The PDK used here is IHP SG13G2 with a modified .lib file: the timing, capacitance and power values were changed, while the .lef, .gds and wire RC files are unchanged. All results below are for the modified .lib, and differ from what the original PDK gives.

File: config.mk
export PLATFORM = ihp-sg13g2
export DESIGN_NAME = symbol_iterator_flat
export DESIGN_NICKNAME = d
export VERILOG_FILES = /design/src/rtl/symbol_iterator_if.sv /design/src/rtl/symbol_iterator.sv /design/src/flat_wrapper.sv
export SDC_FILE = /design/constraint.sdc
export NUM_CORES = 1
export LEC_CHECK = 0
export BUFFER_PORTS_ARGS = -buffer_cell sg13g2_buf_1
export CORE_MARGIN = 25
export CORE_UTILIZATION = 65
export DETAILED_ROUTE_END_ITERATION = 8
export GPL_TIMING_DRIVEN = 0
export HOLD_SLACK_MARGIN = 0.02
export LIB_FILES = /design/modified/sg13g2_stdcell_typ_1p20V_25C.lib
export PLACE_DENSITY = 0.83
export SLEW_MARGIN = 20
export SYNTH_ARGS = -nofsm -noshare
export SYNTH_HDL_FRONTEND = slang
export SYNTH_SLANG_ARGS = --single-unit
File: constraint.sdc
create_clock -name clk -period 3.4 [get_ports clk]
set_input_delay 0.17 -clock clk [delete_from_list [all_inputs] [get_ports clk]]
set_output_delay 0.17 -clock clk [all_outputs]
set_load 0.01 [all_outputs]
File: src/rtl/symbol_iterator_if.sv
// Bundles the edit (front end) and symbol-read (plotting logic) sides of the
// expression buffer. The client drives the master modport and the buffer implements slave.
interface symbol_iterator_if #(
    parameter int SYMBOL_WIDTH = 7,
    parameter int BUFFER_SIZE  = 64,
    parameter int LENGTH_WIDTH = $clog2(BUFFER_SIZE + 1)
);
    logic [SYMBOL_WIDTH-1:0] edit_char;
    logic                    edit_push;
    logic                    edit_backspace;
    logic                    edit_clear;
    logic                    edit_ready;
    logic [LENGTH_WIDTH-1:0] length;
    logic                    symbol_iter_en;
    logic [SYMBOL_WIDTH-1:0] symbol;
    logic                    symbol_valid;

    modport master (
        output edit_char, edit_push, edit_backspace, edit_clear, symbol_iter_en,
        input  edit_ready, length, symbol, symbol_valid
    );

    modport slave (
        input  edit_char, edit_push, edit_backspace, edit_clear, symbol_iter_en,
        output edit_ready, length, symbol, symbol_valid
    );
endinterface

File: src/rtl/symbol_iterator.sv
// Stores the user's function expression and streams it, NUL-terminated, one
// symbol per requested cycle. Edits are locked out while a pass is in flight.
module symbol_iterator #(
    parameter int SYMBOL_WIDTH = 7,
    parameter int BUFFER_SIZE  = 64,
    parameter int LENGTH_WIDTH = $clog2(BUFFER_SIZE + 1)
) (
    input  logic               clk,
    input  logic               rst,
    symbol_iterator_if.slave   bus
);
    localparam int IDX_W = (BUFFER_SIZE > 1) ? $clog2(BUFFER_SIZE) : 1;

    localparam logic [LENGTH_WIDTH-1:0] LEN_ZERO = {LENGTH_WIDTH{1'b0}};
    localparam logic [LENGTH_WIDTH-1:0] LEN_ONE  = {{(LENGTH_WIDTH-1){1'b0}}, 1'b1};
    localparam logic [LENGTH_WIDTH-1:0] LEN_FULL = LENGTH_WIDTH'(BUFFER_SIZE);
    localparam logic [SYMBOL_WIDTH-1:0] NUL_SYM  = {SYMBOL_WIDTH{1'b0}};

    logic [SYMBOL_WIDTH-1:0] mem_q [BUFFER_SIZE];

    logic [LENGTH_WIDTH-1:0] length_q, length_d;
    logic [LENGTH_WIDTH-1:0] rd_ptr_q, rd_ptr_d;
    logic [SYMBOL_WIDTH-1:0] symbol_q, symbol_d;
    logic                    symbol_valid_q, symbol_valid_d;

    logic                    edit_ready_s;
    logic                    mem_we_s;
    logic [IDX_W-1:0]        wr_idx_s;
    logic [IDX_W-1:0]        rd_idx_s;

    // Index truncation is safe: both indices are only used while below BUFFER_SIZE.
    assign wr_idx_s = length_q[IDX_W-1:0];
    assign rd_idx_s = rd_ptr_q[IDX_W-1:0];

    assign edit_ready_s = (rd_ptr_q == LEN_ZERO) & ~bus.symbol_iter_en;

    // Edit decode: clear beats backspace beats push; NUL pushes and overflow are ignored.
    always_comb begin
        length_d = length_q;
        mem_we_s = 1'b0;
        if (edit_ready_s) begin
            if (bus.edit_clear) begin
                length_d = LEN_ZERO;
            end else if (bus.edit_backspace) begin
                if (length_q != LEN_ZERO) begin
                    length_d = length_q - LEN_ONE;
                end else begin
                    length_d = length_q;
                end
            end else if (bus.edit_push) begin
                if ((length_q < LEN_FULL) && (bus.edit_char != NUL_SYM)) begin
                    mem_we_s = 1'b1;
                    length_d = length_q + LEN_ONE;
                end else begin
                    mem_we_s = 1'b0;
                end
            end else begin
                length_d = length_q;
            end
        end else begin
            length_d = length_q;
        end
    end

    // Read side: emit stored symbol or the NUL terminator that wraps the pass.
    always_comb begin
        rd_ptr_d       = rd_ptr_q;
        symbol_d       = symbol_q;
        symbol_valid_d = 1'b0;
        if (bus.symbol_iter_en) begin
            symbol_valid_d = 1'b1;
            if (rd_ptr_q < length_q) begin
                symbol_d = mem_q[rd_idx_s];
                rd_ptr_d = rd_ptr_q + LEN_ONE;
            end else begin
                symbol_d = NUL_SYM;
                rd_ptr_d = LEN_ZERO;
            end
        end else begin
            symbol_valid_d = 1'b0;
        end
    end

    // Control and output registers.
    always_ff @(posedge clk) begin
        if (rst) begin
            length_q       <= LEN_ZERO;
            rd_ptr_q       <= LEN_ZERO;
            symbol_q       <= NUL_SYM;
            symbol_valid_q <= 1'b0;
        end else begin
            length_q       <= length_d;
            rd_ptr_q       <= rd_ptr_d;
            symbol_q       <= symbol_d;
            symbol_valid_q <= symbol_valid_d;
        end
    end

    // Symbol storage; contents are meaningless above length so no reset is needed.
    always_ff @(posedge clk) begin
        if (mem_we_s) begin
            mem_q[wr_idx_s] <= bus.edit_char;
        end
    end

    assign bus.edit_ready   = edit_ready_s;
    assign bus.length       = length_q;
    assign bus.symbol       = symbol_q;
    assign bus.symbol_valid = symbol_valid_q;
endmodule

File: src/flat_wrapper.sv
// flat-port wrapper written by rule: the top's interface ports become plain ports
module symbol_iterator_flat 
#(
    parameter int SYMBOL_WIDTH = 7,
    parameter int BUFFER_SIZE  = 64,
    parameter int LENGTH_WIDTH = $clog2(BUFFER_SIZE + 1)
)
  (clk, rst, bus_edit_char, bus_edit_push, bus_edit_backspace, bus_edit_clear, bus_symbol_iter_en, bus_edit_ready, bus_length, bus_symbol, bus_symbol_valid);
  symbol_iterator_if #(.SYMBOL_WIDTH(SYMBOL_WIDTH), .BUFFER_SIZE(BUFFER_SIZE), .LENGTH_WIDTH(LENGTH_WIDTH)) bus_i ();
  input  logic clk;
  input  logic rst;
  input wire logic [$bits(bus_i.edit_char)-1:0] bus_edit_char;
  input wire logic [$bits(bus_i.edit_push)-1:0] bus_edit_push;
  input wire logic [$bits(bus_i.edit_backspace)-1:0] bus_edit_backspace;
  input wire logic [$bits(bus_i.edit_clear)-1:0] bus_edit_clear;
  input wire logic [$bits(bus_i.symbol_iter_en)-1:0] bus_symbol_iter_en;
  output wire logic [$bits(bus_i.edit_ready)-1:0] bus_edit_ready;
  output wire logic [$bits(bus_i.length)-1:0] bus_length;
  output wire logic [$bits(bus_i.symbol)-1:0] bus_symbol;
  output wire logic [$bits(bus_i.symbol_valid)-1:0] bus_symbol_valid;
  assign bus_i.edit_char = bus_edit_char;
  assign bus_i.edit_push = bus_edit_push;
  assign bus_i.edit_backspace = bus_edit_backspace;
  assign bus_i.edit_clear = bus_edit_clear;
  assign bus_i.symbol_iter_en = bus_symbol_iter_en;
  assign bus_edit_ready = bus_i.edit_ready;
  assign bus_length = bus_i.length;
  assign bus_symbol = bus_i.symbol;
  assign bus_symbol_valid = bus_i.symbol_valid;
  symbol_iterator #(.SYMBOL_WIDTH(SYMBOL_WIDTH), .BUFFER_SIZE(BUFFER_SIZE), .LENGTH_WIDTH(LENGTH_WIDTH)) u_core (.clk(clk), .rst(rst), .bus(bus_i));
endmodule
File: ihp-sg13g2_excerpts/config.mk
# From ihp-sg13g2/config.mk (excerpt)
# The design's config.mk overrides what is set with ?=.
export DONT_USE_CELLS += \
sg13g2_lgcp_1 \
sg13g2_sighold \
sg13g2_slgcp_1 \
sg13g2_dfrbp_2
export CORE_MARGIN ?= 17.5
export PLACE_DENSITY ?= 0.65
export MIN_ROUTING_LAYER    ?= Metal2
export MAX_ROUTING_LAYER    ?= Metal5
File: ihp-sg13g2_excerpts/tech.lef
# From ihp-sg13g2/lef/sg13g2_tech.lef (excerpt)
LAYER Metal1
  TYPE ROUTING ;
  DIRECTION HORIZONTAL ;
  PITCH 0.42 ;
  WIDTH 0.16 ;
END Metal1
LAYER Metal2
  TYPE ROUTING ;
  DIRECTION VERTICAL ;
  PITCH 0.48 ;
  WIDTH 0.20 ;
END Metal2
LAYER Metal3
  TYPE ROUTING ;
  DIRECTION HORIZONTAL ;
  PITCH 0.42 ;
  WIDTH 0.20 ;
END Metal3
LAYER Metal4
  TYPE ROUTING ;
  DIRECTION VERTICAL ;
  PITCH 0.48 ;
  WIDTH 0.20 ;
END Metal4
LAYER Metal5
  TYPE ROUTING ;
  DIRECTION HORIZONTAL ;
  PITCH 0.42 ;
  WIDTH 0.20 ;
END Metal5
# From ihp-sg13g2/lef/sg13g2_stdcell.lef (excerpt)
SITE CoreSite
  CLASS CORE ;
  SIZE 0.48 BY 3.78 ;
END CoreSite
File: ihp-sg13g2_excerpts/setRC.tcl
# From ihp-sg13g2/setRC.tcl (excerpt)
# kohm/um and pF/um, for estimates until the routed wires are extracted.
set_layer_rc -layer Metal2 -resistance 2.53519E-03 -capacitance 1.69121E-04
set_layer_rc -layer Metal3 -resistance 1.54329E-03 -capacitance 1.82832E-04
set_layer_rc -layer Metal4 -resistance 6.31424E-04 -capacitance 1.66454E-04
set_layer_rc -layer Metal5 -resistance 6.84051E-04 -capacitance 8.57431E-05
set_wire_rc -signal -resistance 2.07259E-03 -capacitance 1.73072E-04
set_wire_rc -clock -resistance 2.48603E-03 -capacitance 1.44812E-04
File: ihp-sg13g2_excerpts/modified/cells.lib
/* Modified .lib (not the original IHP SG13G2 values) */
/* An excerpt, not the whole library; the values are the modified ones that the flow read. Cells:
   for some kinds of gate, the type with the most instances after synthesis of the first run. It
   also covers part of the worst setup path after layout of the first run. Delay tables are given
   for some arcs of that path, cut to the rows and columns near its slews and loads. Where several
   tables fit an arc's edges, the slowest sets its delay; tables that set no delay on this path are
   left out. The other tables are samples, cut to their first index points. Other cells, attributes
   and tables are omitted. */
/* /design/modified/sg13g2_stdcell_typ_1p20V_25C.lib (modified) */
library (sg13g2_stdcell_typ_1p20V_25C) {
  delay_model : table_lookup;
  capacitive_load_unit (1,pf);
  leakage_power_unit : "1pW";
  time_unit : "1ns";
  voltage_unit : "1V";
  nom_voltage : 1.2;
  power_lut_template (POWER_7x7ds1) {
    variable_1 : input_transition_time;
    variable_2 : total_output_net_capacitance;
  }
  lu_table_template (TIMING_DELAY_7x7ds1) {
    variable_1 : input_net_transition;
    variable_2 : total_output_net_capacitance;
  }
  power_lut_template (passive_POWER_7x1ds1) {
    variable_1 : input_transition_time;
  }
  cell (sg13g2_a21oi_1) {
    area : 9.072;
    cell_leakage_power : 192.321;
    pin (Y) {
      direction : "output";
      function : "!((A1*A2)+B1)";
    }
    pin (A1) {
      direction : "input";
      capacitance : 0.00355643;
      rise_capacitance : 0.00352339;
      fall_capacitance : 0.00358947;
    }
    pin (A2) {
      direction : "input";
      capacitance : 0.0035984;
      rise_capacitance : 0.00365307;
      fall_capacitance : 0.00354373;
    }
    pin (B1) {
      direction : "input";
      capacitance : 0.00339638;
      rise_capacitance : 0.00347958;
      fall_capacitance : 0.00331319;
    }
  }
  cell (sg13g2_a221oi_1) {
    area : 14.5152;
    pin (Y) {
      direction : "output";
      function : "!((A1*A2)+(B1*B2)+C1)";
      timing () {
        related_pin : "B2";
        timing_sense : negative_unate;
        timing_type : combinational;
        when : "(A1 * !A2 * B1 * !C1)";
        cell_rise (TIMING_DELAY_7x7ds1) {
          index_1 ("0.0966, 0.174");
          index_2 ("0.001, 0.0234, 0.039");
          values ( \
            "0.126728, 0.313959, 0.441914", \
            "0.146465, 0.338837, 0.466947" \
          );
        }
      }
    }
    pin (A1) {
      direction : "input";
      capacitance : 0.00350053;
      rise_capacitance : 0.00347067;
      fall_capacitance : 0.00353038;
    }
    pin (A2) {
      direction : "input";
      capacitance : 0.00354291;
      rise_capacitance : 0.0035999;
      fall_capacitance : 0.00348594;
    }
    pin (B1) {
      direction : "input";
      capacitance : 0.00345095;
      rise_capacitance : 0.00344113;
      fall_capacitance : 0.00346076;
    }
    pin (B2) {
      direction : "input";
      capacitance : 0.0035643;
      rise_capacitance : 0.00364059;
      fall_capacitance : 0.00348801;
    }
    pin (C1) {
      direction : "input";
      capacitance : 0.00336996;
      rise_capacitance : 0.00346138;
      fall_capacitance : 0.00327855;
    }
  }
  cell (sg13g2_and2_1) {
    area : 9.072;
    cell_leakage_power : 273.844;
    pin (X) {
      direction : "output";
      function : "(A*B)";
      timing () {
        related_pin : "A";
        timing_sense : positive_unate;
        timing_type : combinational;
        cell_rise (TIMING_DELAY_7x7ds1) {
          index_1 ("0.0186, 0.0966");
          index_2 ("0.001, 0.0234");
          values ( \
            "0.107402, 0.218833", \
            "0.159549, 0.272557" \
          );
        }
      }
    }
    pin (A) {
      direction : "input";
      capacitance : 0.00256799;
      rise_capacitance : 0.00256981;
      fall_capacitance : 0.00256615;
    }
    pin (B) {
      direction : "input";
      capacitance : 0.00256148;
      rise_capacitance : 0.00261539;
      fall_capacitance : 0.00250757;
    }
  }
  cell (sg13g2_buf_2) {
    area : 9.072;
    pin (X) {
      direction : "output";
      function : "A";
      timing () {
        related_pin : "A";
        timing_sense : positive_unate;
        timing_type : combinational;
        cell_rise (TIMING_DELAY_7x7ds1) {
          index_1 ("0.0186, 0.0966");
          index_2 ("0.0468, 0.078, 0.1296");
          values ( \
            "0.117368, 0.158069, 0.224984", \
            "0.153192, 0.193849, 0.260717" \
          );
        }
      }
    }
    pin (A) {
      direction : "input";
      capacitance : 0.00201683;
      rise_capacitance : 0.00205051;
      fall_capacitance : 0.00198315;
    }
  }
  cell (sg13g2_buf_4) {
    area : 14.5152;
    pin (X) {
      direction : "output";
      function : "A";
      timing () {
        related_pin : "A";
        timing_sense : positive_unate;
        timing_type : combinational;
        cell_rise (TIMING_DELAY_7x7ds1) {
          index_1 ("0.174, 0.3294, 0.6408, 1.263");
          index_2 ("0.001, 0.0936");
          values ( \
            "0.132124, 0.205841", \
            "0.172995, 0.251702", \
            "0.23287, 0.319564", \
            "0.319541, 0.421038" \
          );
        }
      }
    }
    pin (A) {
      direction : "input";
      capacitance : 0.00285066;
      rise_capacitance : 0.00297158;
      fall_capacitance : 0.00272973;
    }
  }
  cell (sg13g2_buf_8) {
    area : 23.5872;
    cell_leakage_power : 651.129;
    pin (X) {
      direction : "output";
      function : "A";
      timing () {
        related_pin : "A";
        timing_sense : positive_unate;
        timing_type : combinational;
        cell_rise (TIMING_DELAY_7x7ds1) {
          index_1 ("0.0186, 0.0966, 0.174, 0.3294");
          index_2 ("0.001, 0.1872");
          values ( \
            "0.0519595, 0.119701", \
            "0.087121, 0.155956", \
            "0.109997, 0.180658", \
            "0.143075, 0.217887" \
          );
        }
      }
      internal_power () {
        related_pin : "A";
        rise_power (POWER_7x7ds1) {
          index_1 ("0.0186, 0.0966, 0.174");
          index_2 ("0.001, 0.1872, 0.312");
          values ( \
            "0.0346916, 0.0386593, 0.03886", \
            "0.0340083, 0.0367537, 0.037703", \
            "0.0344353, 0.0361791, 0.0363959" \
          );
        }
      }
    }
    pin (A) {
      direction : "input";
      capacitance : 0.00659565;
      rise_capacitance : 0.00670581;
      fall_capacitance : 0.00648549;
    }
  }
  cell (sg13g2_dfrbpq_1) {
    area : 48.9888;
    cell_leakage_power : 1005.72;
    pin (Q) {
      direction : "output";
      function : "IQ";
      timing () {
        related_pin : "CLK";
        timing_sense : non_unate;
        timing_type : rising_edge;
        cell_rise (TIMING_DELAY_7x7ds1) {
          index_1 ("0.0186, 0.0966, 0.174");
          index_2 ("0.001, 0.0234");
          values ( \
            "0.175069, 0.248143", \
            "0.217149, 0.290866", \
            "0.245898, 0.31948" \
          );
        }
      }
    }
    pin (CLK) {
      direction : "input";
      capacitance : 0.00227114;
      rise_capacitance : 0.00243487;
      fall_capacitance : 0.00208012;
      internal_power () {
        rise_power (passive_POWER_7x1ds1) {
          index_1 ("0.0186, 0.0966");
          values ( \
            "0.00839557, 0.00810198" \
          );
        }
      }
    }
    pin (D) {
      direction : "input";
      capacitance : 0.00116409;
      rise_capacitance : 0.00115581;
      fall_capacitance : 0.00117237;
    }
    pin (RESET_B) {
      direction : "input";
      capacitance : 0.00417106;
      rise_capacitance : 0.0041792;
      fall_capacitance : 0.00416427;
    }
    ff (IQ,IQN) {
      clear : "RESET_B'";
      clocked_on : "CLK";
      next_state : "D";
    }
  }
  cell (sg13g2_inv_1) {
    area : 5.4432;
    cell_leakage_power : 70.5636;
    pin (Y) {
      direction : "output";
      function : "!(A)";
      timing () {
        related_pin : "A";
        timing_sense : negative_unate;
        timing_type : combinational;
        cell_rise (TIMING_DELAY_7x7ds1) {
          index_1 ("0.0186, 0.0966");
          index_2 ("0.001, 0.0234, 0.039");
          values ( \
            "0.0329035, 0.135835, 0.205019", \
            "0.0637334, 0.203806, 0.275747" \
          );
        }
      }
    }
    pin (A) {
      direction : "input";
      capacitance : 0.00298215;
      rise_capacitance : 0.00303597;
      fall_capacitance : 0.00292834;
    }
  }
  cell (sg13g2_mux2_1) {
    area : 18.144;
    cell_leakage_power : 241.412;
    pin (X) {
      direction : "output";
      function : "(!S*A0)+(S*A1)";
      timing () {
        related_pin : "A0";
        timing_sense : positive_unate;
        timing_type : combinational;
        cell_rise (TIMING_DELAY_7x7ds1) {
          index_1 ("0.0186, 0.0966");
          index_2 ("0.001, 0.0234");
          values ( \
            "0.134529, 0.254782", \
            "0.195002, 0.315822" \
          );
        }
      }
      internal_power () {
        related_pin : "S";
        rise_power (POWER_7x7ds1) {
          index_1 ("0.0186, 0.0966, 0.174");
          index_2 ("0.001, 0.0234");
          values ( \
            "0.00653527, 0.00680931", \
            "0.00646951, 0.00672965", \
            "0.00644705, 0.00665621" \
          );
        }
      }
    }
    pin (A0) {
      direction : "input";
      capacitance : 0.00275274;
      rise_capacitance : 0.00279478;
      fall_capacitance : 0.0027107;
    }
    pin (A1) {
      direction : "input";
      capacitance : 0.00285576;
      rise_capacitance : 0.00289763;
      fall_capacitance : 0.0028139;
    }
    pin (S) {
      direction : "input";
      capacitance : 0.00499981;
      rise_capacitance : 0.00504562;
      fall_capacitance : 0.00495399;
    }
  }
  cell (sg13g2_nand2_1) {
    area : 7.2576;
    cell_leakage_power : 129.993;
    pin (Y) {
      direction : "output";
      function : "!(A*B)";
    }
    pin (A) {
      direction : "input";
      capacitance : 0.00300137;
      rise_capacitance : 0.00304475;
      fall_capacitance : 0.00295799;
    }
    pin (B) {
      direction : "input";
      capacitance : 0.00309724;
      rise_capacitance : 0.00321987;
      fall_capacitance : 0.00297461;
    }
  }
  cell (sg13g2_nand2b_1) {
    area : 9.072;
    pin (Y) {
      direction : "output";
      function : "!(!A_N*B)";
      timing () {
        related_pin : "B";
        timing_sense : negative_unate;
        timing_type : combinational;
        cell_fall (TIMING_DELAY_7x7ds1) {
          index_1 ("0.174, 0.3294, 0.6408");
          index_2 ("0.001, 0.0234, 0.039");
          values ( \
            "0.0867398, 0.228656, 0.306987", \
            "0.108109, 0.287235, 0.375166", \
            "0.136706, 0.378647, 0.486889" \
          );
        }
      }
    }
    pin (A_N) {
      direction : "input";
      capacitance : 0.00233187;
      rise_capacitance : 0.00236298;
      fall_capacitance : 0.00230075;
    }
    pin (B) {
      direction : "input";
      capacitance : 0.00314638;
      rise_capacitance : 0.00326946;
      fall_capacitance : 0.00302332;
    }
  }
  cell (sg13g2_nor2_2) {
    area : 10.8864;
    cell_leakage_power : 218.937;
    pin (Y) {
      direction : "output";
      function : "!(A+B)";
    }
    pin (A) {
      direction : "input";
      capacitance : 0.00510692;
      rise_capacitance : 0.00506669;
      fall_capacitance : 0.00514716;
    }
    pin (B) {
      direction : "input";
      capacitance : 0.0049318;
      rise_capacitance : 0.00506099;
      fall_capacitance : 0.00480261;
    }
  }
  cell (sg13g2_nor4_1) {
    area : 10.8864;
    pin (Y) {
      direction : "output";
      function : "!(A+B+C+D)";
      timing () {
        related_pin : "C";
        timing_sense : negative_unate;
        timing_type : combinational;
        cell_rise (TIMING_DELAY_7x7ds1) {
          index_1 ("0.0966, 0.174");
          index_2 ("0.001, 0.0234");
          values ( \
            "0.194506, 0.624619", \
            "0.221675, 0.663789" \
          );
        }
      }
    }
    pin (A) {
      direction : "input";
      capacitance : 0.00262834;
      rise_capacitance : 0.00259811;
      fall_capacitance : 0.00265856;
    }
    pin (B) {
      direction : "input";
      capacitance : 0.00264264;
      rise_capacitance : 0.00263461;
      fall_capacitance : 0.00265067;
    }
    pin (C) {
      direction : "input";
      capacitance : 0.00261565;
      rise_capacitance : 0.00262783;
      fall_capacitance : 0.00260346;
    }
    pin (D) {
      direction : "input";
      capacitance : 0.00249268;
      rise_capacitance : 0.00257352;
      fall_capacitance : 0.00241184;
    }
  }
  cell (sg13g2_o21ai_1) {
    area : 9.072;
    cell_leakage_power : 207.69;
    pin (Y) {
      direction : "output";
      function : "!((A1+A2)*B1)";
      timing () {
        related_pin : "A1";
        timing_sense : negative_unate;
        timing_type : combinational;
        cell_rise (TIMING_DELAY_7x7ds1) {
          index_1 ("0.0186, 0.0966");
          index_2 ("0.001, 0.0234");
          values ( \
            "0.107615, 0.360039", \
            "0.153511, 0.412212" \
          );
        }
      }
    }
    pin (A1) {
      direction : "input";
      capacitance : 0.00279839;
      rise_capacitance : 0.00287527;
      fall_capacitance : 0.0027215;
    }
    pin (A2) {
      direction : "input";
      capacitance : 0.0027727;
      rise_capacitance : 0.00292786;
      fall_capacitance : 0.00261754;
    }
    pin (B1) {
      direction : "input";
      capacitance : 0.00266399;
      rise_capacitance : 0.00273868;
      fall_capacitance : 0.0025893;
    }
  }
  cell (sg13g2_or4_1) {
    area : 14.5152;
    cell_leakage_power : 207.262;
    pin (X) {
      direction : "output";
      function : "(A+B+C+D)";
      timing () {
        related_pin : "A";
        timing_sense : positive_unate;
        timing_type : combinational;
        cell_rise (TIMING_DELAY_7x7ds1) {
          index_1 ("0.0186, 0.0966");
          index_2 ("0.001, 0.0234");
          values ( \
            "0.0911925, 0.185208", \
            "0.149351, 0.243159" \
          );
        }
      }
    }
    pin (A) {
      direction : "input";
      capacitance : 0.00258785;
      rise_capacitance : 0.00260102;
      fall_capacitance : 0.00257468;
    }
    pin (B) {
      direction : "input";
      capacitance : 0.00249715;
      rise_capacitance : 0.00253225;
      fall_capacitance : 0.00246206;
    }
    pin (C) {
      direction : "input";
      capacitance : 0.00246439;
      rise_capacitance : 0.00251537;
      fall_capacitance : 0.00241342;
    }
    pin (D) {
      direction : "input";
      capacitance : 0.00238229;
      rise_capacitance : 0.00248657;
      fall_capacitance : 0.00227801;
    }
  }
  cell (sg13g2_tiehi) {
    area : 7.2576;
    cell_leakage_power : 113.81;
    pin (L_HI) {
      direction : "output";
      function : "1";
    }
  }
  cell (sg13g2_xor2_1) {
    area : 14.5152;
    cell_leakage_power : 340.063;
    pin (X) {
      direction : "output";
      function : "(A^B)";
      timing () {
        related_pin : "A";
        timing_sense : non_unate;
        timing_type : combinational;
        cell_rise (TIMING_DELAY_7x7ds1) {
          index_1 ("0.0186, 0.0966");
          index_2 ("0.001, 0.0234, 0.039");
          values ( \
            "0.0810422, 0.26312, 0.387826", \
            "0.120529, 0.308798, 0.433909" \
          );
        }
      }
    }
    pin (A) {
      direction : "input";
      capacitance : 0.00459622;
      rise_capacitance : 0.00465092;
      fall_capacitance : 0.0045415;
    }
    pin (B) {
      direction : "input";
      capacitance : 0.00410849;
      rise_capacitance : 0.00417342;
      fall_capacitance : 0.00404356;
    }
  }
}
The following results are with the modified .lib, not the original.
* Word level (Yosys, flattened, before mapping)
Memories as Yosys holds them, arrays and structs flattened. A register that Yosys moved wholly into a read port is not among the register bits. Cells that the tools add are included.
Word-level totals: memory bits (writable) 448, memories 1, logic and storage cells 37, output and inout port bits 16, bits in registers 22, input port bits 13
Memory list:
- u_core.mem_q | words 64, bits a word 7, rd ports 1, clocked after Yosys merged registers in 1, wr ports 1, line symbol_iterator.sv:19 | logic [SYMBOL_WIDTH-1:0] mem_q [BUFFER_SIZE];
Cells by class: reduce and logical (&&, ||, !) cells 7, bitwise gates (word level) 2, multiplexer cells 17, magnitude comparators 2, equality and inequality tests 1, $add $sub $neg 3
Operators by type and width (number):
- $mux W7 | 7
- $add A7 B1 Y7 const B | 2
- $reduce_bool A7 Y1 | 2
- $mux W6 | 2
- $mux W1 | 8
- $logic_not A7 Y1 | 1
- $lt A7 B7 Y1 | 1
- $lt A7 B7 Y1 const B | 1
- $sub A7 B1 Y7 const B | 1
- $reduce_bool A3 Y1 | 2
- $reduce_and A4 Y1 | 1
- $ne A3 B1 Y1 const B | 1
- $and A1 B1 Y1 | 1
- $logic_and A1 B1 Y1 | 1
- $not A1 Y1 | 1

* Logic depth before layout (Yosys ltp)
Gate-level depths: netlist of the first run.
word-level depth 9, depth in mapped cells 11, gate-level depth less buffers 6

* Least setup slack after synthesis of the first run
No wires, ideal clock.
path kind register to register, start register u_core.rd_ptr_q[3], end memory u_core.mem_q[62][0], data arrival time 1.727 ns, path slack 1.527 ns, required time 3.254 ns, clock period less this slack 1.873 ns, stages on the path, launching flop included 12, cell sequence dfrbpq_1 -> buf_8 -> nor4_2 -> nand2_2 -> buf_8 -> or4_1 -> buf_4 -> or4_1 -> buf_8 -> nor2_2 -> buf_8 -> mux2_1
Between the ends: cells in the longest elaborated chain, start to end 5
RTL lines:
- from (decl) | line symbol_iterator.sv:22 | logic [LENGTH_WIDTH-1:0] rd_ptr_q, rd_ptr_d;
- from (signal assigned) | line symbol_iterator.sv:93 | rd_ptr_q <= rd_ptr_d;
- $logic_not A7 Y1 | line symbol_iterator.sv:35 | assign edit_ready_s = (rd_ptr_q == LEN_ZERO) & ~bus.symbol_iter_en;
- $and A1 B1 Y1 | line symbol_iterator.sv:35
- $mux W1 | line symbol_iterator.sv:41 | if (edit_ready_s) begin
- $mux W1 | line symbol_iterator.sv:101 | if (mem_we_s) begin
- $mux W1 (not written as such) | line symbol_iterator.sv:102 | mem_q[wr_idx_s] <= bus.edit_char;
- to (decl) | line symbol_iterator.sv:19
Every way passes these cells.

* The excerpt's cells in the synthesized netlist of the first run
Instances and area:
- mux2_1 | number 487, area 8836.1 µm²
- dfrbpq_1 | number 476, area 23318.7 µm²
- buf_8 | number 77, area 1816.2 µm²
- nor2_2 | number 64, area 696.7 µm²
- buf_4 | number 33, area 479.0 µm²
- nand2_1 | number 24, area 174.2 µm²
- a21oi_1 | number 23, area 208.7 µm²
- buf_2 | number 22, area 199.6 µm²
- o21ai_1 | number 22, area 199.6 µm²
- nand2b_1 | number 20, area 181.4 µm²
- inv_1 | number 17, area 92.5 µm²
- a221oi_1 | number 9, area 130.6 µm²
- or4_1 | number 7, area 101.6 µm²
- nor4_1 | number 7, area 76.2 µm²
- xor2_1 | number 4, area 58.1 µm²
- and2_1 | number 2, area 18.1 µm²
- tiehi | number 1, area 7.3 µm²
- other types (17) | number 295, area 6007.2 µm²
- total | number 1590, area 42601.8 µm²

* Cell delays on the worst setup path of the routed design of the first run
Extracted parasitics: loads include the wires, and delays are computed at the effective capacitance, not at the whole load.
Launch: path kind register to register, clock arrival at the launching flip-flop 0.3344 ns
Arcs:
- dfrbpq_1 | timing arc CLK -> Q, edges rise -> rise, input wire delay 0.0000 ns, input transition 0.0208 ns, fanout 1, load 0.0025 pF, cell delay 0.1810 ns
- buf_2 | timing arc A -> X, edges rise -> rise, input wire delay 0.0000 ns, input transition 0.0251 ns, fanout 4, load 0.0660 pF, cell delay 0.1440 ns
- buf_8 | timing arc A -> X, edges rise -> rise, input wire delay 0.0032 ns, input transition 0.1310 ns, fanout 3, load 0.0381 pF, cell delay 0.1108 ns
- buf_2 | timing arc A -> X, edges rise -> rise, input wire delay 0.0005 ns, input transition 0.0335 ns, fanout 8, load 0.1100 pF, cell delay 0.2045 ns
- buf_4 | timing arc A -> X, edges rise -> rise, input wire delay 0.0028 ns, input transition 0.2130 ns, fanout 3, load 0.0428 pF, cell delay 0.1755 ns
- buf_1 | timing arc A -> X, edges rise -> rise, input wire delay 0.0004 ns, input transition 0.0593 ns, fanout 8, load 0.0789 pF, cell delay 0.2666 ns
- buf_4 | timing arc A -> X, edges rise -> rise, input wire delay 0.0014 ns, input transition 0.3015 ns, fanout 3, load 0.0353 pF, cell delay 0.1942 ns
- buf_1 | timing arc A -> X, edges rise -> rise, input wire delay 0.0004 ns, input transition 0.0563 ns, fanout 8, load 0.1056 pF, cell delay 0.3313 ns
- buf_4 | timing arc A -> X, edges rise -> rise, input wire delay 0.0071 ns, input transition 0.4018 ns, fanout 3, load 0.0427 pF, cell delay 0.2226 ns
- buf_1 | timing arc A -> X, edges rise -> rise, input wire delay 0.0007 ns, input transition 0.0655 ns, fanout 8, load 0.0846 pF, cell delay 0.2840 ns
- nand2b_1 | timing arc B -> Y, edges rise -> fall, input wire delay 0.0006 ns, input transition 0.3228 ns, fanout 3, load 0.0151 pF, cell delay 0.2188 ns
- nor4_1 | timing arc C -> Y, edges fall -> rise, input wire delay 0.0001 ns, input transition 0.1590 ns, fanout 1, load 0.0086 pF, cell delay 0.3656 ns
- nor3_1 | timing arc B -> Y, edges rise -> fall, input wire delay 0.0001 ns, input transition 0.3295 ns, fanout 1, load 0.0048 pF, cell delay 0.1803 ns
- a221oi_1 | timing arc B2 -> Y, edges fall -> rise, input wire delay 0.0000 ns, input transition 0.1274 ns, fanout 1, load 0.0043 pF, cell delay 0.1621 ns
- a21o_1 | timing arc B1 -> X, edges rise -> rise, input wire delay 0.0000 ns, input transition 0.1180 ns, fanout 1, load 0.0018 pF, cell delay 0.0887 ns
At the end point: data arrival time 3.4817 ns, required time 3.6118 ns, path slack 0.1302 ns

The following results are with the modified .lib, not the original.
==> results of run 1 <==
-- cell families after synthesis --
family	after synthesis	share of synthesized area
muxes	604	0.312
DFF	476	0.547
and+or+nand+nor	222	0.0494
buffers and inverters	214	0.0727
AOI/OAI and AO/OA	66	0.0159
xor gates and xnor gates	7	0.00239
other	1	0.000170
-- per-layer routing --
| layer | track usage | vias up |
|---|---|---|
| Metal1 | - | 7114 |
| Metal2 | 0.319 | 7195 |
| Metal3 | 0.208 | 548 |
| Metal4 | 0.00834 | 46 |
| Metal5 | 0.00289 | - |
-- report_power, final --
part           internal [uW]  switching, uW
registers               5860           36.8
clock network           3230           1480
logic                    222            354
total                   9320           1870
-- metrics by stage --
step	setup TNS [ns]	area, um^2	cells
finish	0	50600	2266
global route	0	50600	2266
CTS	0	50600	2266
detailed placement	-4.17	46900	2184
global placement	0	46200	2089
floorplan	0	46000	2065
-- state kept, by name (all words and copies together) (netlist names), named ones only --
signal / count
u_core.bus.symbol: 7
u_core.bus.length: 7
u_core.rd_ptr_q: 7
u_core.mem_q: 448
u_core.bus.symbol_valid: 1
-- cell type report --
type | instances | area [um^2]
flip-flops and latches | 476 | 23300
multi-input cells | 899 | 16200
fillers | 2300 | 14100
clock buffers | 81 | 3650
tie cells | 476 | 3450
plain buffers | 196 | 3000
repair buffers | 119 | 893
inverters | 18 | 99.8
clock inverters | 1 | 10.9
-- worst register-to-register path: stages, from the launching register on --
cell      delay (ns)
dfrbpq_1        0.18
buf_2           0.14
buf_8           0.11
buf_2           0.20
buf_4           0.18
buf_1           0.27
buf_4           0.20
buf_1           0.33
buf_4           0.23
buf_1           0.28
nand2b_1        0.22
nor4_1          0.37
nor3_1          0.18
a221oi_1        0.16
a21o_1          0.09
-- path summary, 6_finish.rpt --
check | from | cells after the start | to | slack [ns]
worst max-delay path | flop | 14 | u_core.bus.symbol[3]$_SDFFE_PP0P_ | 0.13
worst min-delay path | rst | 2 | u_core.bus.symbol_valid$_SDFF_PP0_ | 0.07
worst max register to register | flop | 14 | u_core.bus.symbol[3]$_SDFFE_PP0P_ | 0.13
worst min register to register | u_core.bus.symbol[3]$_SDFFE_PP0P_ | 1 | u_core.bus.symbol[3]$_SDFFE_PP0P_ | 0.38
-- repair_timing --
item                       CTS  global route
gates resized for setup      7             7
hold buffers                 0             0
cloned                       0             0
setup buffers                0             0
setup endpoints to repair    7             7
-- cell usage in the layout (no fill, tap or decap), types with 23 or more instances in the layout --
master	count
nor2_1	44
buf_8	78
nand2_1	24
mux4_1	117
buf_16	81
tiehi	476
buf_1	169
buf_2	34
buf_4	34
a21oi_1	23
dfrbpq_1	476
mux2_1	487
nor2_2	64
==> results.py, run 1 <==
metrics = {
    "pwr": {
        "powerDensity_nw_per_um2": 221,
        "power.total_uw": 11200,
        "power_leakage_uw": 2.13,
        "peakVddDrop_mv": 3.18,
    },
    "clock_tree": {
        "cts_made_buffers": 77,
        "htree_levels": 4,
        "ctsRootBufferMaster": "buf_8",
        "clk_latency_ns": 0.34,
        "clock-sinks": 476,
        "clk_pin_slew_ns": 0.02,
        "tritoncts": "built",
        "clk_path_buf_depth": 3,
    },
    "worst_setup_path": {
        "crit_path_end_kind": "flop",
        "required_ns": 3.61,
        "crit_fanout": 8,
        "critPathTopFamily": "buffers and inverters",
        "crit_chain": "buf_2 -> buf_8 -> buf_2 -> buf_4 -> buf_1 -> buf_4 -> buf_1 -> buf_4 -> buf_1 -> nand2b_1 -> nor4_1 -> nor3_1 -> a221oi_1 -> a21o_1",
        "critPathBufInv": 9,
        "critPathArrivalTime_ns": 3.48,
        "worstSetupStartpointType": "flop",
        "critical-path-slowest-cell": "nor4_1",
        "path_class": "flop to flop",
        "critical-path-max-stage-delay_ns": 0.37,
    },
    "timing": {
        "worst_pin_slew_ns": 0.582,
        "rsz0062_at_grt": "no",
        "fin_crit_ns": 3.27,
        "setup_viol": 0,
        "finalClockSkew_ns": 0.00763,
        "finalHoldViolCount": 0,
        "post-route-period-util": 0.962,
        "finalWorstSetupSlack_ns": 0.130,
        "relSlewSlack": 0.768,
        "drv_fanout": 1,
        "drv_slew": 0,
        "fin_hold_ws_ns": 0.0662,
        "fmax_mhz": 306,
    },
    "grt": {
        "grt_pass1_wl_um": 134000,
        "grt_max_degree": 17,
        "grt_pass1_vias": 15485,
        "grt.overflow.total": 0,
        "grt.total_usage": 0.132,
        "antenna_found_initial": 1,
    },
    "yosys": {
        "synth_most_common_cell": "mux2_1",
        "yosysTopAreaCell": "dfrbpq_1",
        "ys_types": 34,
        "syn_area_um2": 42600,
        "synth_top_area_frac": 0.547,
        "yosys_warnings": 1,
        "synth_cells": 1590,
        "yosys-top-cells-count": "mux2_1, dfrbpq_1, mux4_1, buf_8, nor2_2",
        "synth_seq_area_share": 0.547,
        "ys_ff_latch": 476,
        "syn_avg_cell_area_um2": 26.8,
        "ys.flop_type": "dfrbpq_1",
        "synthTopCellsByArea": "dfrbpq_1, mux2_1, mux4_1, buf_8, nor2_2",
    },
    "final_layout": {
        "drive_gt1_frac": 0.131,
        "finalNetCount": 2276,
        "antennaDiodeCount": 0,
        "fin_util": 0.782,
        "area_growth_pct": 18.8,
    },
    "drt": {
        "first_pass_iters": 5,
        "wl_metal2_um": 47500,
        "drc": 0,
        "drt-initial-drc-count": 1071,
        "via_per_inst": 6.58,
        "drtAntennaViolNets": 0,
        "wire_per_inst_um": 41.8,
        "metal4WireLength_um": 5070,
        "route.metal3.wl_um": 41400,
        "vias": 14903,
        "routed.top_layer": "Metal5",
        "drt_wl_total_um": 94700,
    },
    "place": {
        "pre_cts_ws_ns": -0.894,
        "hpwl_um": 70800,
        "place.gp.congestion": 0.511,
        "portBuffers": 24,
    },
    "worst_hold_path": {
        "hp-class": "primary input to flop",
    },
    "floorplan": {
        "tapCellCount": 0,
        "dieArea_um2": 93600,
        "start_util": 0.659,
        "core_um2": 64700,
        "fp.dieW_um": 306,
        "rows": 67,
        "ios": 29,
        "die_h_um": 306,
    },
    "outcome": {
        "violations": "fanout limit",
        "status": "complete, but fails checks",
    },
    "run": {
        "drv_cap": 0,
    },
}
(Power assumes the default switching activity.)
==> run 2, diff against run 1 <==
--- a/config.mk
+++ b/config.mk
@@ -7,12 +7,12 @@
 export LEC_CHECK = 0
 export BUFFER_PORTS_ARGS = -buffer_cell sg13g2_buf_1
 export CORE_MARGIN = 25
-export CORE_UTILIZATION = 65
+export CORE_UTILIZATION = 40
 export DETAILED_ROUTE_END_ITERATION = 8
 export GPL_TIMING_DRIVEN = 0
 export HOLD_SLACK_MARGIN = 0.02
 export LIB_FILES = /design/modified/sg13g2_stdcell_typ_1p20V_25C.lib
-export PLACE_DENSITY = 0.83
+export PLACE_DENSITY = 0.6
 export SLEW_MARGIN = 20
 export SYNTH_ARGS = -nofsm -noshare
 export SYNTH_HDL_FRONTEND = slang
The following results are with the modified .lib, not the original.
==> results.py, run 2 (synthesized netlist as in run 1, its figures left out) <==
metrics = {
    "outcome": {
        "status": "complete, but fails checks",
        "violations": "fanout limit",
    },
    "pwr": {
        "peakVddDrop_mv": 8.37,
        "power_leakage_uw": 6.94,
        "powerDensity_nw_per_um2": 222,
    },
    "final_layout": {
        "drive_gt1_frac": 0.134,
        "antennaDiodeCount": 0,
        "final_common_cell": "mux2_1",
        "largest_reg_flops": 448,
        "area_growth_pct": 18.9,
        "final_cell_mix": "mux2_1, dfrbpq_1, tiehi",
        "instances_no_fill": 2266,
        "finalNetCount": 2276,
        "largest_register": "u_core.mem_q",
    },
    "worst_hold_path": {
        "holdPathStages": 2,
        "min_from": "rst",
        "min_to": "u_core.bus.symbol_valid$_SDFF_PP0_",
        "hp-class": "primary input to flop",
    },
    "drt": {
        "first_pass_iters": 5,
        "wire_per_inst_um": 44.3,
        "vias": 14258,
        "metal4WireLength_um": 2360,
        "via_per_inst": 6.29,
        "drc": 0,
        "route.metal3.wl_um": 47600,
        "wl_metal2_um": 50300,
        "drt-initial-drc-count": 827,
        "drtAntennaViolNets": 0,
        "drt_wl_total_um": 100000,
    },
    "worst_setup_path": {
        "crit_fanout": 8,
        "path_common_cell": "buf_4",
        "path_class": "flop to flop",
        "ff2ff_path_depth": 15,
        "r2r_slack_ns": 0.20,
        "reg2reg_to": "u_core.bus.symbol[5]$_SDFFE_PP0P_",
        "critPathArrivalTime_ns": 3.36,
        "critPathTopFamily": "buffers and inverters",
        "crit_path_end_kind": "flop",
        "critPathBufInv": 11,
        "critical-path-max-stage-delay_ns": 0.46,
        "crit_chain": "buf_2 -> buf_4 -> buf_4 -> buf_4 -> buf_2 -> buf_4 -> buf_4 -> buf_4 -> buf_1 -> buf_4 -> buf_2 -> mux4_1 -> a221oi_1 -> a221oi_1 -> a21o_1",
        "worstSetupStartpointType": "flop",
        "required_ns": 3.56,
        "critical-path-slowest-cell": "mux4_1",
    },
    "grt": {
        "grt_pass1_vias": 15268,
        "grt.overflow.total": 0,
        "antenna_found_initial": 1,
        "grt_pass1_wl_um": 140000,
        "grt.total_usage": 0.0923,
        "grt_max_degree": 17,
    },
    "timing": {
        "setup_viol": 0,
        "fin_hold_ws_ns": 0.0806,
        "drv_slew": 0,
        "worst_pin_slew_ns": 0.713,
        "rsz0062_at_grt": "no",
        "fin_crit_ns": 3.20,
        "relSlewSlack": 0.716,
        "finalHoldViolCount": 0,
        "post-route-period-util": 0.942,
        "finalWorstSetupSlack_ns": 0.198,
        "drv_fanout": 1,
        "fmax_mhz": 312,
        "finalClockSkew_ns": 0.0129,
        "finalSetupTns_ns": 0,
    },
    "floorplan": {
        "start_util": 0.407,
        "tapCellCount": 0,
        "rows": 85,
        "die_h_um": 376,
        "ios": 29,
        "core_um2": 105000,
        "fp.dieW_um": 376,
        "dieArea_um2": 142000,
    },
    "place": {
        "hpwl_um": 76400,
        "portBuffers": 24,
        "pre_cts_ws_ns": -1.14,
        "place.gp.congestion": 0.484,
        "dp_cells": 2184,
    },
    "clock_tree": {
        "clk_latency_ns": 0.29,
        "clk_path_buf_depth": 3,
        "tritoncts": "built",
        "clock-sinks": 476,
        "htree_levels": 4,
        "ctsRootBufferMaster": "buf_16",
        "cts_hold_buf": 0,
        "cts_made_buffers": 77,
        "clk_pin_slew_ns": 0.02,
    },
    "run": {
        "drv_cap": 0,
    },
}
==> run 2: changes by cell type in the layout (fill, tap and decap cells not counted) <==
cell,delta
buf_1,-7
buf_4,+4
buf_2,+3
buf_16,+1
buf_8,-1
==> run 2: worst max path at each step <==
stage | cells past startpoint | to | start
after floorplan | 11 | u_core.mem_q[62][0]$_DFFE_PP_ | u_core.rd_ptr_q[3]$_SDFFE_PP0P_
after global placement | 10 | u_core.bus.symbol[2]$_SDFFE_PP0P_ | flop
after detailed placement | 16 | u_core.bus.symbol[5]$_SDFFE_PP0P_ | flop
after CTS | 16 | u_core.bus.symbol[5]$_SDFFE_PP0P_ | flop
after global routing | 14 | u_core.bus.symbol[3]$_SDFFE_PP0P_ | flop
final | 15 | u_core.bus.symbol[5]$_SDFFE_PP0P_ | flop
==> run 2: per-stage QoR <==
| stage | area, um^2 | power [uW] | util |
|---|---|---|---|
| finish | 50700 | 11300 | 0.485 |
| global route | 50700 | 11500 | 0.485 |
| CTS | 50600 | 11300 | 0.484 |
| detailed placement | 46900 | 6510 | 0.449 |
| global placement | 46200 | 6460 | 0.442 |
| floorplan | 46000 | 6280 | - |
==> run 2: what timing repair did <==
item                                    in CTS  in global routing
resized for setup                           19                  6
pin swaps                                    1                  1
setup buffers                                0                  0
endpoints found under the setup margin       7                  2
gates cloned                                 0                  0
==> run 2: where the power goes <==
part / internal, uW / switching [uW]
Combinational: 223 / 354
Sequential: 5860 / 31.6
Clock: 3250 / 1520
==> run 2: cell type report <==
type | count | area [um^2]
fillers | 5594 | 53900
repair buffers | 119 | 927
multi-input cells | 899 | 16200
clock inverters | 1 | 10.9
tie cells | 476 | 3450
flip-flops and latches | 476 | 23300
plain buffers | 196 | 3000
clock buffers | 81 | 3670
inverters | 18 | 99.8
==> run 2: worst reg2reg max path: stages, from the launching register on <==
cell      delay, ns
dfrbpq_1       0.19
buf_2          0.12
buf_4          0.16
buf_4          0.20
buf_4          0.16
buf_2          0.22
buf_4          0.19
buf_4          0.19
buf_4          0.15
buf_1          0.24
buf_4          0.19
buf_2          0.19
mux4_1         0.46
a221oi_1       0.17
a221oi_1       0.12
a21o_1         0.12
==> run 2: routing by layer <==
metal,GRT usage,share of wire
Metal3,0.159,0.47
Metal4,0.00124,0.024
Metal5,0,0.00065
Metal2,0.214,0.50
==> run 3, diff against run 2 <==
--- a/config.mk
+++ b/config.mk
@@ -6,13 +6,15 @@
 export NUM_CORES = 1
 export LEC_CHECK = 0
 export BUFFER_PORTS_ARGS = -buffer_cell sg13g2_buf_1
+export CELL_PAD_IN_SITES_DETAIL_PLACEMENT = 0
+export CELL_PAD_IN_SITES_GLOBAL_PLACEMENT = 1
 export CORE_MARGIN = 25
 export CORE_UTILIZATION = 40
 export DETAILED_ROUTE_END_ITERATION = 8
 export GPL_TIMING_DRIVEN = 0
 export HOLD_SLACK_MARGIN = 0.02
 export LIB_FILES = /design/modified/sg13g2_stdcell_typ_1p20V_25C.lib
-export PLACE_DENSITY = 0.6
+export PLACE_DENSITY = 0.66
 export SLEW_MARGIN = 20
 export SYNTH_ARGS = -nofsm -noshare
 export SYNTH_HDL_FRONTEND = slang
The following results are with the modified .lib, not the original.
==> results.py, run 3 (synthesized netlist as in run 1, its figures left out) <==
metrics = {
    "outcome": {
        "status": "complete, but fails checks",
        "violations": "fanout limit",
    },
    "drt": {
        "first_pass_iters": 4,
        "drtAntennaViolNets": 0,
        "drc": 0,
        "drt_wl_total_um": 105000,
        "via_per_inst": 6.24,
        "vias": 14140,
        "wire_per_inst_um": 46.1,
        "drt-initial-drc-count": 705,
    },
    "pwr": {
        "powerDensity_nw_per_um2": 222,
        "peakVddDrop_mv": 6.11,
        "power_leakage_uw": 6.91,
    },
    "worst_setup_path": {
        "crit_end": "u_core.bus.symbol[2]$_SDFFE_PP0P_",
        "critPathArrivalTime_ns": 3.38,
        "ff2ff_path_depth": 12,
        "path_class": "flop to flop",
        "worstSetupStartpointType": "flop",
        "r2r_slack_ns": 0.13,
        "reg2reg_to": "u_core.bus.symbol[2]$_SDFFE_PP0P_",
        "crit_path_end_kind": "flop",
        "crit_fanout": 8,
        "required_ns": 3.51,
    },
    "grt": {
        "grt_pass1_vias": 15265,
        "grt.overflow.total": 0,
        "antenna_found_initial": 2,
        "grt.total_usage": 0.0958,
        "grt_pass1_wl_um": 143000,
        "grt_max_degree": 17,
    },
    "floorplan": {
        "die_h_um": 376,
        "tapCellCount": 0,
        "fp.dieW_um": 376,
        "rows": 85,
        "dieArea_um2": 142000,
        "start_util": 0.407,
        "ios": 29,
        "core_um2": 105000,
    },
    "timing": {
        "rsz0062_at_grt": "no",
        "setup_viol": 0,
        "drv_slew": 0,
        "finalSetupTns_ns": 0,
        "post-route-period-util": 0.962,
        "finalHoldViolCount": 0,
        "fin_crit_ns": 3.27,
        "finalClockSkew_ns": 0.00829,
        "drv_fanout": 2,
        "fmax_mhz": 306,
        "worst_pin_slew_ns": 0.677,
        "relSlewSlack": 0.730,
    },
    "clock_tree": {
        "cts_made_buffers": 77,
        "htree_levels": 4,
        "clk_pin_slew_ns": 0.02,
        "cts_setup_buffers": 0,
        "clk_path_buf_depth": 3,
        "clock-sinks": 476,
        "cts_hold_buf": 0,
        "tritoncts": "built",
        "ctsRootBufferMaster": "buf_16",
        "clk_latency_ns": 0.29,
    },
    "run": {
        "drv_cap": 0,
    },
    "final_layout": {
        "finalNetCount": 2276,
        "multi_input_area_um2": 16200,
        "largest_reg_flops": 448,
        "area_growth_pct": 19.0,
        "seq_area_um2": 23300,
        "n_fill_cell": 5651,
        "drive_gt1_frac": 0.135,
        "fin_util": 0.485,
        "largest_register": "u_core.mem_q",
        "final_common_cell": "mux2_1",
        "final_cell_mix": "mux2_1, dfrbpq_1, tiehi",
    },
    "place": {
        "place.gp.congestion": 0.492,
        "hpwl_um": 80000,
        "portBuffers": 24,
    },
    "worst_hold_path": {
        "hp-class": "primary input to flop",
        "min_from": "rst",
    },
}
-- run 3: area by class of cell --
type,count,share of cell area
clock inverter,1,0.000215
antenna,1,0.000107
tie,476,0.0682
clock buffer,81,0.0725
buffer,196,0.0591
timing repair buffer,119,0.0184
inverter,18,0.00197
multi-input combinational,899,0.319
sequential,476,0.460
-- run 3: how the worst min path moves through the flow --
| stage | to | cells past startpoint |
|---|---|---|
| floorplan | u_core.bus.symbol_valid$_SDFF_PP0_ | 2 |
| global placement | u_core.bus.symbol[5]$_SDFFE_PP0P_ | 1 |
| detailed placement | u_core.bus.symbol[3]$_SDFFE_PP0P_ | 1 |
| CTS | u_core.bus.symbol_valid$_SDFF_PP0_ | 2 |
| global route | u_core.bus.symbol_valid$_SDFF_PP0_ | 2 |
| finish | u_core.bus.symbol_valid$_SDFF_PP0_ | 2 |
-- run 3: metrics by stage --
stage,hold slack [ns],std cells,total power [uW],worst slack (ns),instance area [um^2]
4_1_cts,0.0663,2266,11300,0.0109,50700
3_3_place_gp,0.317,2089,6470,0.673,46200
5_1_grt,0.0764,2266,11600,0.00788,50700
3_5_place_dp,0.319,2184,6520,-1.59,46900
6_report,0.106,2267,11300,0.128,50700
2_1_floorplan,0.328,2065,6280,1.53,46000
-- run 3: repair_timing --
action	4_1_cts	5_1_grt
gates resized for setup	21	7
setup endpoints to repair	7	4
pin swaps	1	3
-- run 3: worst max-delay path: stages, from the launching register on --
cell	delay, ns
dfrbpq_1	0.18
buf_2	0.17
buf_2	0.20
buf_1	0.46
buf_2	0.24
buf_1	0.32
buf_2	0.19
buf_1	0.27
nand2b_1	0.13
o21ai_1	0.15
a21oi_1	0.22
o21ai_1	0.43
a221oi_1	0.14
-- run 3: metal layers --
layer   vias up  GRT usage  wire [um]  part of all wire
Metal5        -   0.000478        205            0.0020
Metal3      195      0.168      50200              0.48
Metal1     7117          -          -                 -
Metal2     6821      0.216      51800              0.50
Metal4        7    0.00372       2340             0.022
-- run 3: report_power, final --
| part | internal (uW) | switching (uW) |
|---|---|---|
| logic | 224 | 361 |
| clock network | 3250 | 1530 |
| registers | 5860 | 33.9 |
